===== src/rtl/line_filler_pkg.sv =====
// Shared video constants: bus/line-buffer widths and the line filler state encoding.
// Latency: n/a (constants and types only).
// Backpressure: n/a.
package line_filler_pkg;

    // Video memory word-address width (bits [AW:1] of the byte address).
    localparam int VID_AW  = 23;
    // Line-buffer address width; also used by the shifter feeder.
    localparam int VID_LBW = 9;
    // Video memory data width.
    localparam int VID_DW  = 16;

    typedef enum logic {
        ST_IDLE  = 1'b0,
        ST_FETCH = 1'b1
    } lf_state_t;

endpackage


===== src/rtl/line_filler.sv =====
// Fetches one scanline of pixel words from video memory into line-buffer addresses 0..N-1.
// Latency: bus opens 1 cycle after start_i; each line-buffer write is visible 1 cycle after its ack.
// Backpressure: the bus slave stretches each transfer via m_ack_i (unbounded waits); start_i while busy is dropped and flagged on overrun_o.
//
// Ports:
//   dotclk_i/reset_n_i        clock and synchronous active-low reset
//   start_i, line_words_i     per-line fetch trigger and length (0 = no fetch)
//   vsync_i, fb_base_i        frame pointer reload; aborts any fetch in flight
//   m_*                       classic single-master read bus
//   s_adr_o/s_dat_o/s_we_o    line-buffer write port
//   busy_o, overrun_o         fetch in progress; sticky start-while-busy flag
module line_filler
    import line_filler_pkg::*;
#(
    parameter int AW  = VID_AW,
    parameter int LBW = VID_LBW
) (
    input  logic              dotclk_i,
    input  logic              reset_n_i,
    input  logic              start_i,
    input  logic              vsync_i,
    input  logic [AW-1:0]     fb_base_i,
    input  logic [LBW-1:0]    line_words_i,
    output logic [AW-1:0]     m_adr_o,
    output logic              m_cyc_o,
    output logic              m_stb_o,
    input  logic              m_ack_i,
    input  logic [VID_DW-1:0] m_dat_i,
    output logic [LBW-1:0]    s_adr_o,
    output logic [VID_DW-1:0] s_dat_o,
    output logic              s_we_o,
    output logic              busy_o,
    output logic              overrun_o
);

    lf_state_t         state_q, state_d;
    logic [AW-1:0]     ptr_q, ptr_d;        // frame read pointer (start of next line)
    logic [AW-1:0]     adr_q, adr_d;        // bus address of the current word
    logic [LBW-1:0]    idx_q, idx_d;        // line-buffer index of the current word
    logic [LBW-1:0]    rem_q, rem_d;        // words still to fetch, including current
    logic [LBW-1:0]    s_adr_q, s_adr_d;
    logic [VID_DW-1:0] s_dat_q, s_dat_d;
    logic              s_we_q, s_we_d;
    logic              overrun_q, overrun_d;

    always_comb begin
        state_d   = state_q;
        ptr_d     = ptr_q;
        adr_d     = adr_q;
        idx_d     = idx_q;
        rem_d     = rem_q;
        s_adr_d   = s_adr_q;
        s_dat_d   = s_dat_q;
        s_we_d    = 1'b0;
        overrun_d = overrun_q;

        if (vsync_i) begin
            // vsync wins over everything: abort, reload, and discard any
            // coincident ack or start (a dropped start is not an overrun).
            state_d   = ST_IDLE;
            ptr_d     = fb_base_i;
            overrun_d = 1'b0;
        end else begin
            unique case (state_q)
                ST_IDLE: begin
                    if (start_i && (line_words_i != '0)) begin
                        state_d = ST_FETCH;
                        adr_d   = ptr_q;
                        idx_d   = '0;
                        rem_d   = line_words_i;
                    end
                end
                ST_FETCH: begin
                    if (start_i) begin
                        overrun_d = 1'b1;
                    end
                    if (m_ack_i) begin
                        s_dat_d = m_dat_i;
                        s_adr_d = idx_q;
                        s_we_d  = 1'b1;
                        adr_d   = adr_q + AW'(1);
                        idx_d   = idx_q + LBW'(1);
                        rem_d   = rem_q - LBW'(1);
                        if (rem_q == LBW'(1)) begin
                            // adr_q started at ptr_q and advanced once per word,
                            // so adr_q+1 is ptr_q + line length modulo 2^AW.
                            state_d = ST_IDLE;
                            ptr_d   = adr_q + AW'(1);
                        end
                    end
                end
                default: state_d = ST_IDLE;
            endcase
        end
    end

    always_ff @(posedge dotclk_i) begin
        if (!reset_n_i) begin
            state_q   <= ST_IDLE;
            ptr_q     <= '0;
            adr_q     <= '0;
            idx_q     <= '0;
            rem_q     <= '0;
            s_adr_q   <= '0;
            s_dat_q   <= '0;
            s_we_q    <= 1'b0;
            overrun_q <= 1'b0;
        end else begin
            state_q   <= state_d;
            ptr_q     <= ptr_d;
            adr_q     <= adr_d;
            idx_q     <= idx_d;
            rem_q     <= rem_d;
            s_adr_q   <= s_adr_d;
            s_dat_q   <= s_dat_d;
            s_we_q    <= s_we_d;
            overrun_q <= overrun_d;
        end
    end

    // Bus strobes are a pure decode of the registered state, so they rise and
    // fall on the same edge as the state change and stay held through waits.
    assign m_cyc_o   = (state_q == ST_FETCH);
    assign m_stb_o   = (state_q == ST_FETCH);
    assign busy_o    = (state_q == ST_FETCH);
    assign m_adr_o   = adr_q;
    assign s_adr_o   = s_adr_q;
    assign s_dat_o   = s_dat_q;
    assign s_we_o    = s_we_q;
    assign overrun_o = overrun_q;

endmodule


===== config.mk =====
export PLATFORM = asap7
export DESIGN_NAME = line_filler
export DESIGN_NICKNAME = d
export VERILOG_FILES = /design/src/rtl/line_filler_pkg.sv /design/src/rtl/line_filler.sv
export SDC_FILE = /design/constraint.sdc
export NUM_CORES = 1
export LEC_CHECK = 0
export ABC_AREA = 1
export BUFFER_PORTS_ARGS = -buffer_cell BUFx2_ASAP7_75t_R
export CORE_ASPECT_RATIO = 0.5
export CORE_MARGIN = 1
export CORE_UTILIZATION = 58
export CORNER = BC
export DETAILED_ROUTE_END_ITERATION = 12
export GPL_TIMING_DRIVEN = 0
export PLACE_DENSITY = 0.87
export REMOVE_ABC_BUFFERS = 1
export SLEW_MARGIN = 10
export SYNTH_ARGS = -nofsm -noshare
export SYNTH_HDL_FRONTEND = slang
export SYNTH_SLANG_ARGS = --single-unit

===== constraint.sdc =====
# times in ps, capacitances in fF
create_clock -name dotclk_i -period 203 [get_ports dotclk_i]
set_input_delay 60.9 -clock dotclk_i [delete_from_list [all_inputs] [get_ports dotclk_i]]
set_output_delay 60.9 -clock dotclk_i [all_outputs]
set_load 1 [all_outputs]

# Yosys cells after proc, flatten, opt, wreduce, memory -nomap -nowiden
# Index checks and enable logic that the tools add are counted.
word_totals:
  reg_bits: 92
  word_cells: 47
  inputBits: 53
  out_inout_bits: 53
op_classes:
  n_eq_ne: 3
  n_reduce_logical: 11
  add_sub_neg: 3
  n_bitwise: 3
  n_mux: 18
op_table:
  columns: ["operator", "n"]
  rows:
  - ["$mux 23", 6]
  - ["$pmux 23 s2", 1]
  - ["$mux 9", 4]
  - ["$pmux 9 s2", 2]
  - ["$add 23x1->23 const B", 1]
  - ["$add 9x1->9 const B", 1]
  - ["$eq 9x1->1 const B", 1]
  - ["$reduce_and 3->1", 3]
  - ["$reduce_bool 9->1", 1]
  - ["$sub 9x1->9 const B", 1]
  - ["$reduce_bool 2->1", 3]
  - ["$mux 1", 4]
  - ["$ne 2x2->1 const B", 2]
  - ["$not 1->1", 3]
  - ["$reduce_or 3->1", 1]
  - ["$pmux 1 s2", 1]
  - ["$reduce_and 2->1", 1]
  - ["$reduce_or 2->1", 1]
  - ["$logic_and 1x1->1", 1]

# Logic depth before layout (Yosys ltp)
# Gate-level depths: netlist of the first run.
logic_depth:
  depth_word: 5
  depth_mapped: 9
  mapped_depth_nobuf: 8

# Worst setup path before layout of the first run
# No wires, ideal clock.
synth_timing:
  path_kind: "reg-to-reg"
  startpoint: "register adr_q[0], in the netlist m_adr_o[0]"
  endpoint: "register adr_q[10], in the netlist m_adr_o[10]"
  setup_ps: 15.0
  path_stages_with_launch: 8
  synth_period_minus_slack_ps: 190.8
  required_ps: 188.0
  path_slack_ps: 12.2
  path_buffers: 0
  arrival_time_ps: 175.8
  cell_sequence: "DFFHQNx1 > NOR2x2 > NAND2x1 > NOR2x2 > AND2x2 > XOR2x2 > NAND2x1 > AOI21x1"
synth_between:
  elab_chain_cells: 3
synth_rtl:
  columns: ["element", "line", "rtl"]
  rows:
  - ["from (decl)", "line_filler.sv:38", "logic [AW-1:0] adr_q, adr_d;"]
  - ["from (signal assigned)", "line_filler.sv:111", "adr_q <= adr_d;"]
  - ["$add 23x1->23", "line_filler.sv:81", "adr_d = adr_q + AW'(1);"]
  - ["$mux 23", "line_filler.sv:77", "if (m_ack_i) begin"]
  - ["$pmux 23 s2", "line_filler.sv:64", "unique case (state_q)"]
# Every way passes these cells. The select of a mux whose other input is x is not followed.
# A chain may end at the register's enable or synchronous reset.

# Worst setup path after layout of the first run
layout_timing:
  startpoint: "input reset_n_i"
  endpoint: "register state_q, in the netlist busy_o"
layout_between:
  elab_chain_cells: 2
layout_rtl:
  columns: ["element", "line", "rtl"]
  rows:
  - ["from (decl)", "line_filler.sv:19", "input logic reset_n_i,"]
  - ["$not 1->1 (no line)", null, null]
  - ["$reduce_or 2->1 (no line)", null, null]
  - ["to (signal assigned)", "line_filler.sv:109", "state_q <= state_d;"]
  - ["to (decl)", "line_filler.sv:36", "lf_state_t state_q, state_d;"]
# Every way passes these cells.

==> results of run 1 <==
final cells by class:
| class | instances | share of cell area (%) |
|---|---|---|
| Multi-Input combinational cell | 480 | 51.6 |
| Timing Repair inverter | 3 | 0.260 |
| Tap cell | 62 | 1.79 |
| Inverter | 89 | 4.28 |
| Clock buffer | 13 | 1.81 |
| Timing Repair Buffer | 145 | 13.3 |
| Clock inverter | 3 | 0.275 |
| Sequential cell | 92 | 26.7 |
state kept, by name (all words and copies together) (netlist names):
name and count:
rem_q 9, idx_q 9, s_we_o 1, ptr_q 23
busy_o 1, s_adr_o 9, overrun_o 1, s_dat_o 16
m_adr_o 23
routing by layer:
metal  wire [um]  global-route usage [%]  vias to the layer above  share of wire [%]
M5            46                    2.40                        0                2.5
M2           677                    24.9                     3513                 37
M1             -                       -                     2485                  -
M6             0                       0                        0                  0
M4           237                    2.99                       61                 13
M7             0                       0                        -                  0
M3           872                    22.4                      423                 48
logic make-up (layout without fill, tap and decap cells):
| kind of cell | Yosys count | in the layout | share of synthesized area [%] |
|---|---|---|---|
| flops | 92 | 92 | 31.4 |
| buf+inv | 130 | 253 | 9.28 |
| simple gates | 230 | 233 | 26.1 |
| xor+xnor | 15 | 15 | 2.82 |
| compound gates | 232 | 232 | 30.3 |
critical path: stages:
cell	delay, ps
BUFx4	38
INVx5	41
BUFx16f	27
NOR2x1	16
OA211x2	32
stage by stage:
| step | setup TNS [ps] | hold WS (ps) |
|---|---|---|
| global placement | -31668 | 46.2 |
| floorplan | -23317 | 45.3 |
| CTS | -17.8 | 23.0 |
| global route | -205 | 21.6 |
| finish | -52.3 | 23.3 |
| detailed placement | -27646 | 46.7 |
how the worst max path moves through the flow:
stage	slack, ps	startpoint	cells after the start	end
after floorplan	-358	busy_o	6	idx_q[6]
after global placement	-462	busy_o	6	rem_q[7]
after detailed placement	-396	busy_o	9	m_adr_o[14]
after CTS	-6	busy_o	3	m_stb_o
after global routing	-11	busy_o	3	busy_o
final	-13	reset_n_i	5	busy_o
synth_stat cells (all sizes together), types with 4 or more instances:
cell and count:
AND2 12, AO21 5, AOI21 84, INV 89
OR3 4, NAND3 14, OA21 82, DFFHQN 92
OR2 9, BUF 41, XOR2 15, NOR3 6
OAI21 54, AND3 4, AOI22 5, NOR2 82
NAND2 96
timing repair:
action | CTS | global route
setup endpoints to repair | 99 | 70
setup buffers | 20 | 13
gates cloned | 6 | 2
pin swaps | 3 | 34
gates resized for setup | 44 | 28
where the power goes:
group | internal (mW) | switching (mW) | total, mW
Sequential | 0.722 | 0.0325 | 0.754
Clock | 0.239 | 0.257 | 0.496
Combinational | 0.169 | 0.208 | 0.377
Total | 1.13 | 0.498 | 1.63
==> metrics.yaml, run 1 <==
synth_top_area_share_pct: 31.4
grt_pass1_vias: 6075
slew_violations: 0
routed_via_density: 7.31
worstPathMaxFanout: 55
vias: 6482
power_density_mw_per_mm2: 16100
clockBufferDepth: 2
rsz0062_at_grt: "yes"
clock_latency_ps: 49
ios: 106
stdcell_area_sq_um: 101
overflow: 0
cts_sinks: 92
whs_path_depth: 2
rr_startpoint: "busy_o"
route.detailed.drc: 0
multiInputGateArea_sq_um: 52.0
crit_required_ps: 250
drtAntennaViolNets: 0
post_dp_cell_area_sq_um: 92.3
cts_tree: "built"
critical_path_class: "input pin to flop"
p_leak_nw: 66.6
root_buffer: "BUFx4"
layout_common_cells: "101 x BUFx2, 86 x NAND2x1, 84 x AOI21x1, 84 x DFFHQNx1, 82 x OA21x2"
first_pass_iters: 2
hold_path_class: "input pin to flop"
worstMarginPinSlew_ps: 190
start_util_pct: 59.5
hp-start: "m_dat_i[15]"
cts_max_level: 3
ys_dominant_reg_cell: "DFFHQNx1"
final_util_pct: 70.4
place_inst: 832
register_area_sq_um: 27.0
dp_hpwl_um: 1150
avgSynthCellArea_sq_um: 0.122
fin_nets: 873
fillers: 689
chipHeight_um: 10.6
period_share_pct: 107
grt_use_total_pct: 10.9
drive_gt1_share_pct: 39.8
synth_area_leaders: "DFFHQNx1 31%, AOI21x1 11%, OA21x2 9.8%"
yosys.area.top_type: "DFFHQNx1"
gp_congestion: 0.581
ys_seq_elements: 92
setup.worst_path.start_class: "input pin"
cts_hold_buffers: 0
cts_made_buffers: 9
die-area_sq_um: 203
fin_skew_ps: 3.59
die_w_um: 19.2
reg2reg_depth: 9
synth_cells: 699
total_power_mw: 1.63
status: "complete, but fails checks"
drtIter0Drc: 59
max_cap_violations: 0
max_clock_freq_mhz: 4620
syn_to_final_growth_pct: 18.2
async_flop_share_pct: 0
grt_max_degree: 56
synth_cell_types: 29
syn_area_sq_um: 85.3
setup_viol: 17
hold_end: "s_dat_o[15]"
mostFrequentLayoutCell: "BUFx2"
final_cells: 887
endpoint_kind: "flop"
ff2ff_setup_slack_ps: -4
max-slew-margin-rel_pct: 40.7
pre_cts_ws_ps: -396
wirelength_um: 1830
seq_area_frac_synth_pct: 31.4
coreArea_sq_um: 143
wl_per_cell_um: 2.07
peakVddDrop_mv: 5.52
rr_endpoint: "ptr_q[18]"
grt_pass1_wl_um: 2840
clkTransAtPathRegs_ps: 23
io_buffers: 105
antenna_cells: 0
yosysWarnings: 1
fin_ws_ps: -13.2
hold_viol_final: 0
period_needed_ps: 216
violations: "setup timing"
arrival_ps: 264
rows: 31
Power figures use the tool's default switching activity.
==> run 2: changes to the inputs <==
--- a/config.mk
+++ b/config.mk
@@ -14,7 +14,9 @@
 export DETAILED_ROUTE_END_ITERATION = 12
 export GPL_TIMING_DRIVEN = 0
 export PLACE_DENSITY = 0.87
+export RECOVER_POWER = 25
 export REMOVE_ABC_BUFFERS = 1
+export SKIP_LAST_GASP = 1
 export SLEW_MARGIN = 10
 export SYNTH_ARGS = -nofsm -noshare
 export SYNTH_HDL_FRONTEND = slang
==> metrics.yaml, run 2 (same netlist as run 1, synthesis figures left out) <==
fin_ws_ps: -12.8  # +0.421 ps
critical_path_class: "input pin to flop"
rsz0062_at_grt: "yes"
max_clock_freq_mhz: 4630  # +0.20%
violations: "setup timing"
cts_max_level: 3  # unchanged
hold-worst-slack_ps: 23.3  # -0.0410 ps
wl_per_cell_um: 2.07  # +0.21%
slowest_stage: "INVx5"
die_w_um: 19.2  # unchanged
slowest_delay_ps: 40  # about the same
final_util_pct: 70.5  # +0.10 points
endpoint_kind: "flop"
chipHeight_um: 10.6  # unchanged
setup_viol: 27  # +10
die-area_sq_um: 203  # unchanged
max_cap_violations: 0  # unchanged
period_needed_ps: 216  # -0.421 ps
cts_hold_buffers: 0  # unchanged
dp_hpwl_um: 1150  # unchanged
routed_via_density: 7.26  # -0.61%
wirelength_um: 1840  # +0.55%
p_leak_nw: 66.8  # +0.28%
vias: 6464  # -0.28%
start_util_pct: 59.5  # unchanged
worstPathMaxFanout: 55  # unchanged
grt_use_total_pct: 10.9  # -0.014 points
grt_pass1_wl_um: 2840  # -0.11%
ios: 106  # unchanged
setup.worst_path.start_class: "input pin"
fin_nets: 876  # +0.34%
peakVddDrop_mv: 5.50  # -0.40%
route.detailed.drc: 0  # unchanged
coreArea_sq_um: 143  # unchanged
hold_viol_final: 0  # unchanged
antenna_cells: 0  # unchanged
fin_skew_ps: 3.22  # -0.370 ps
power_density_mw_per_mm2: 16100  # about the same
arrival_ps: 263  # about the same
cp_cell_sequence: "BUFx4, INVx5, BUFx16f, NOR2x1, OA211x2"
period_share_pct: 106  # -0.21 points
worstMarginPinSlew_ps: 187  # -2.11 ps
cts_sinks: 92  # unchanged
rows: 31  # unchanged
first_pass_iters: 4  # +2
grt_pass1_vias: 6067  # -0.13%
hold_path_class: "input pin to flop"
cts_made_buffers: 9  # unchanged
overflow: 0  # unchanged
syn_to_final_growth_pct: 18.4
drtIter0Drc: 81  # +37%
root_buffer: "BUFx4"
mostFrequentLayoutCell: "BUFx2"
status: "complete, but fails checks"
slew_violations: 0  # unchanged
clockBufferDepth: 2  # unchanged
layout_common_cells: "100 x BUFx2, 89 x NAND2x1, 84 x AOI21x1, 84 x DFFHQNx1, 82 x OA21x2"
grt_max_degree: 56  # unchanged
io_buffers: 105  # unchanged
clkTransAtPathRegs_ps: 23  # about the same
clock_latency_ps: 49  # about the same
crit_required_ps: 251  # about the same
drive_gt1_share_pct: 39.5  # -0.26 points
cts_tree: "built"
ff2ff_setup_slack_ps: -5  # -2 ps
gp_congestion: 0.581  # unchanged
max-slew-margin-rel_pct: 41.4  # +0.66 points
drtAntennaViolNets: 0  # unchanged
## run 2: layer usage
metal  wire length, um  share of wire [%]  GRT usage (%)
M2                 680                 37           24.9
M3                 883                 48           22.4
M4                 231                 13           2.99
M5                  47                2.6           2.40
M6                   0                  0              0
M7                   0                  0              0
## run 2: final cells by class
| type | count | area [sq um] |
|---|---|---|
| inverter | 89 | 4.32 |
| fill | 691 | 42.3 |
| timing repair buffer | 147 | 13.6 |
| timing repair inverter | 3 | 0.262 |
| sequential | 92 | 27.0 |
| multi-input combinational | 481 | 52.0 |
| clock inverter | 3 | 0.277 |
| clock buffer | 13 | 1.82 |
| tap | 62 | 1.81 |
## run 2: final timing paths
check,cells after the start,from,endpoint
worst max-delay path,5,reset_n_i,busy_o
worst min-delay path,2,m_dat_i[15],s_dat_o[15]
worst max register to register,9,busy_o,ptr_q[4]
worst min register to register,2,ptr_q[2],ptr_q[2]
## run 2: where the power goes
group | internal (mW) | leakage (nW) | switching [mW]
combinational | 0.170 | 49.6 | 0.208
sequential | 0.722 | 15.4 | 0.0325
clock | 0.239 | 1.76 | 0.257
## run 2: through the flow
stage | area (sq um) | instances | setup WS (ps) | TNS, ps | power, mW
6_report | 101 | 890 | -12.8 | -95.7 | 1.63
4_1_cts | 98.0 | 873 | -5.97 | -24.4 | 1.61
3_5_place_dp | 92.3 | 832 | -396 | -27646 | 1.12
2_1_floorplan | 81.4 | 658 | -358 | -23317 | 1.02
5_1_grt | 101 | 890 | -10.8 | -244 | 1.66
3_3_place_gp | 90.8 | 825 | -462 | -31668 | 1.12
## run 2: critical path: cells and delay by family
| kind | cells | cell delay [ps] |
|---|---|---|
| AO/OA/AOI/OAI | 1 | 32 |
| AND/OR/NAND/NOR | 1 | 16 |
| buffers and inverters | 3 | 105 |
## run 2: what timing repair did
action | in CTS | in global routing
endpoints found under the hold margin | 0 | 0
setup endpoints to repair | 99 | 71
pin swaps | 2 | 28
gates cloned | 6 | 3
gates resized for setup | 43 | 27
setup buffers | 20 | 14
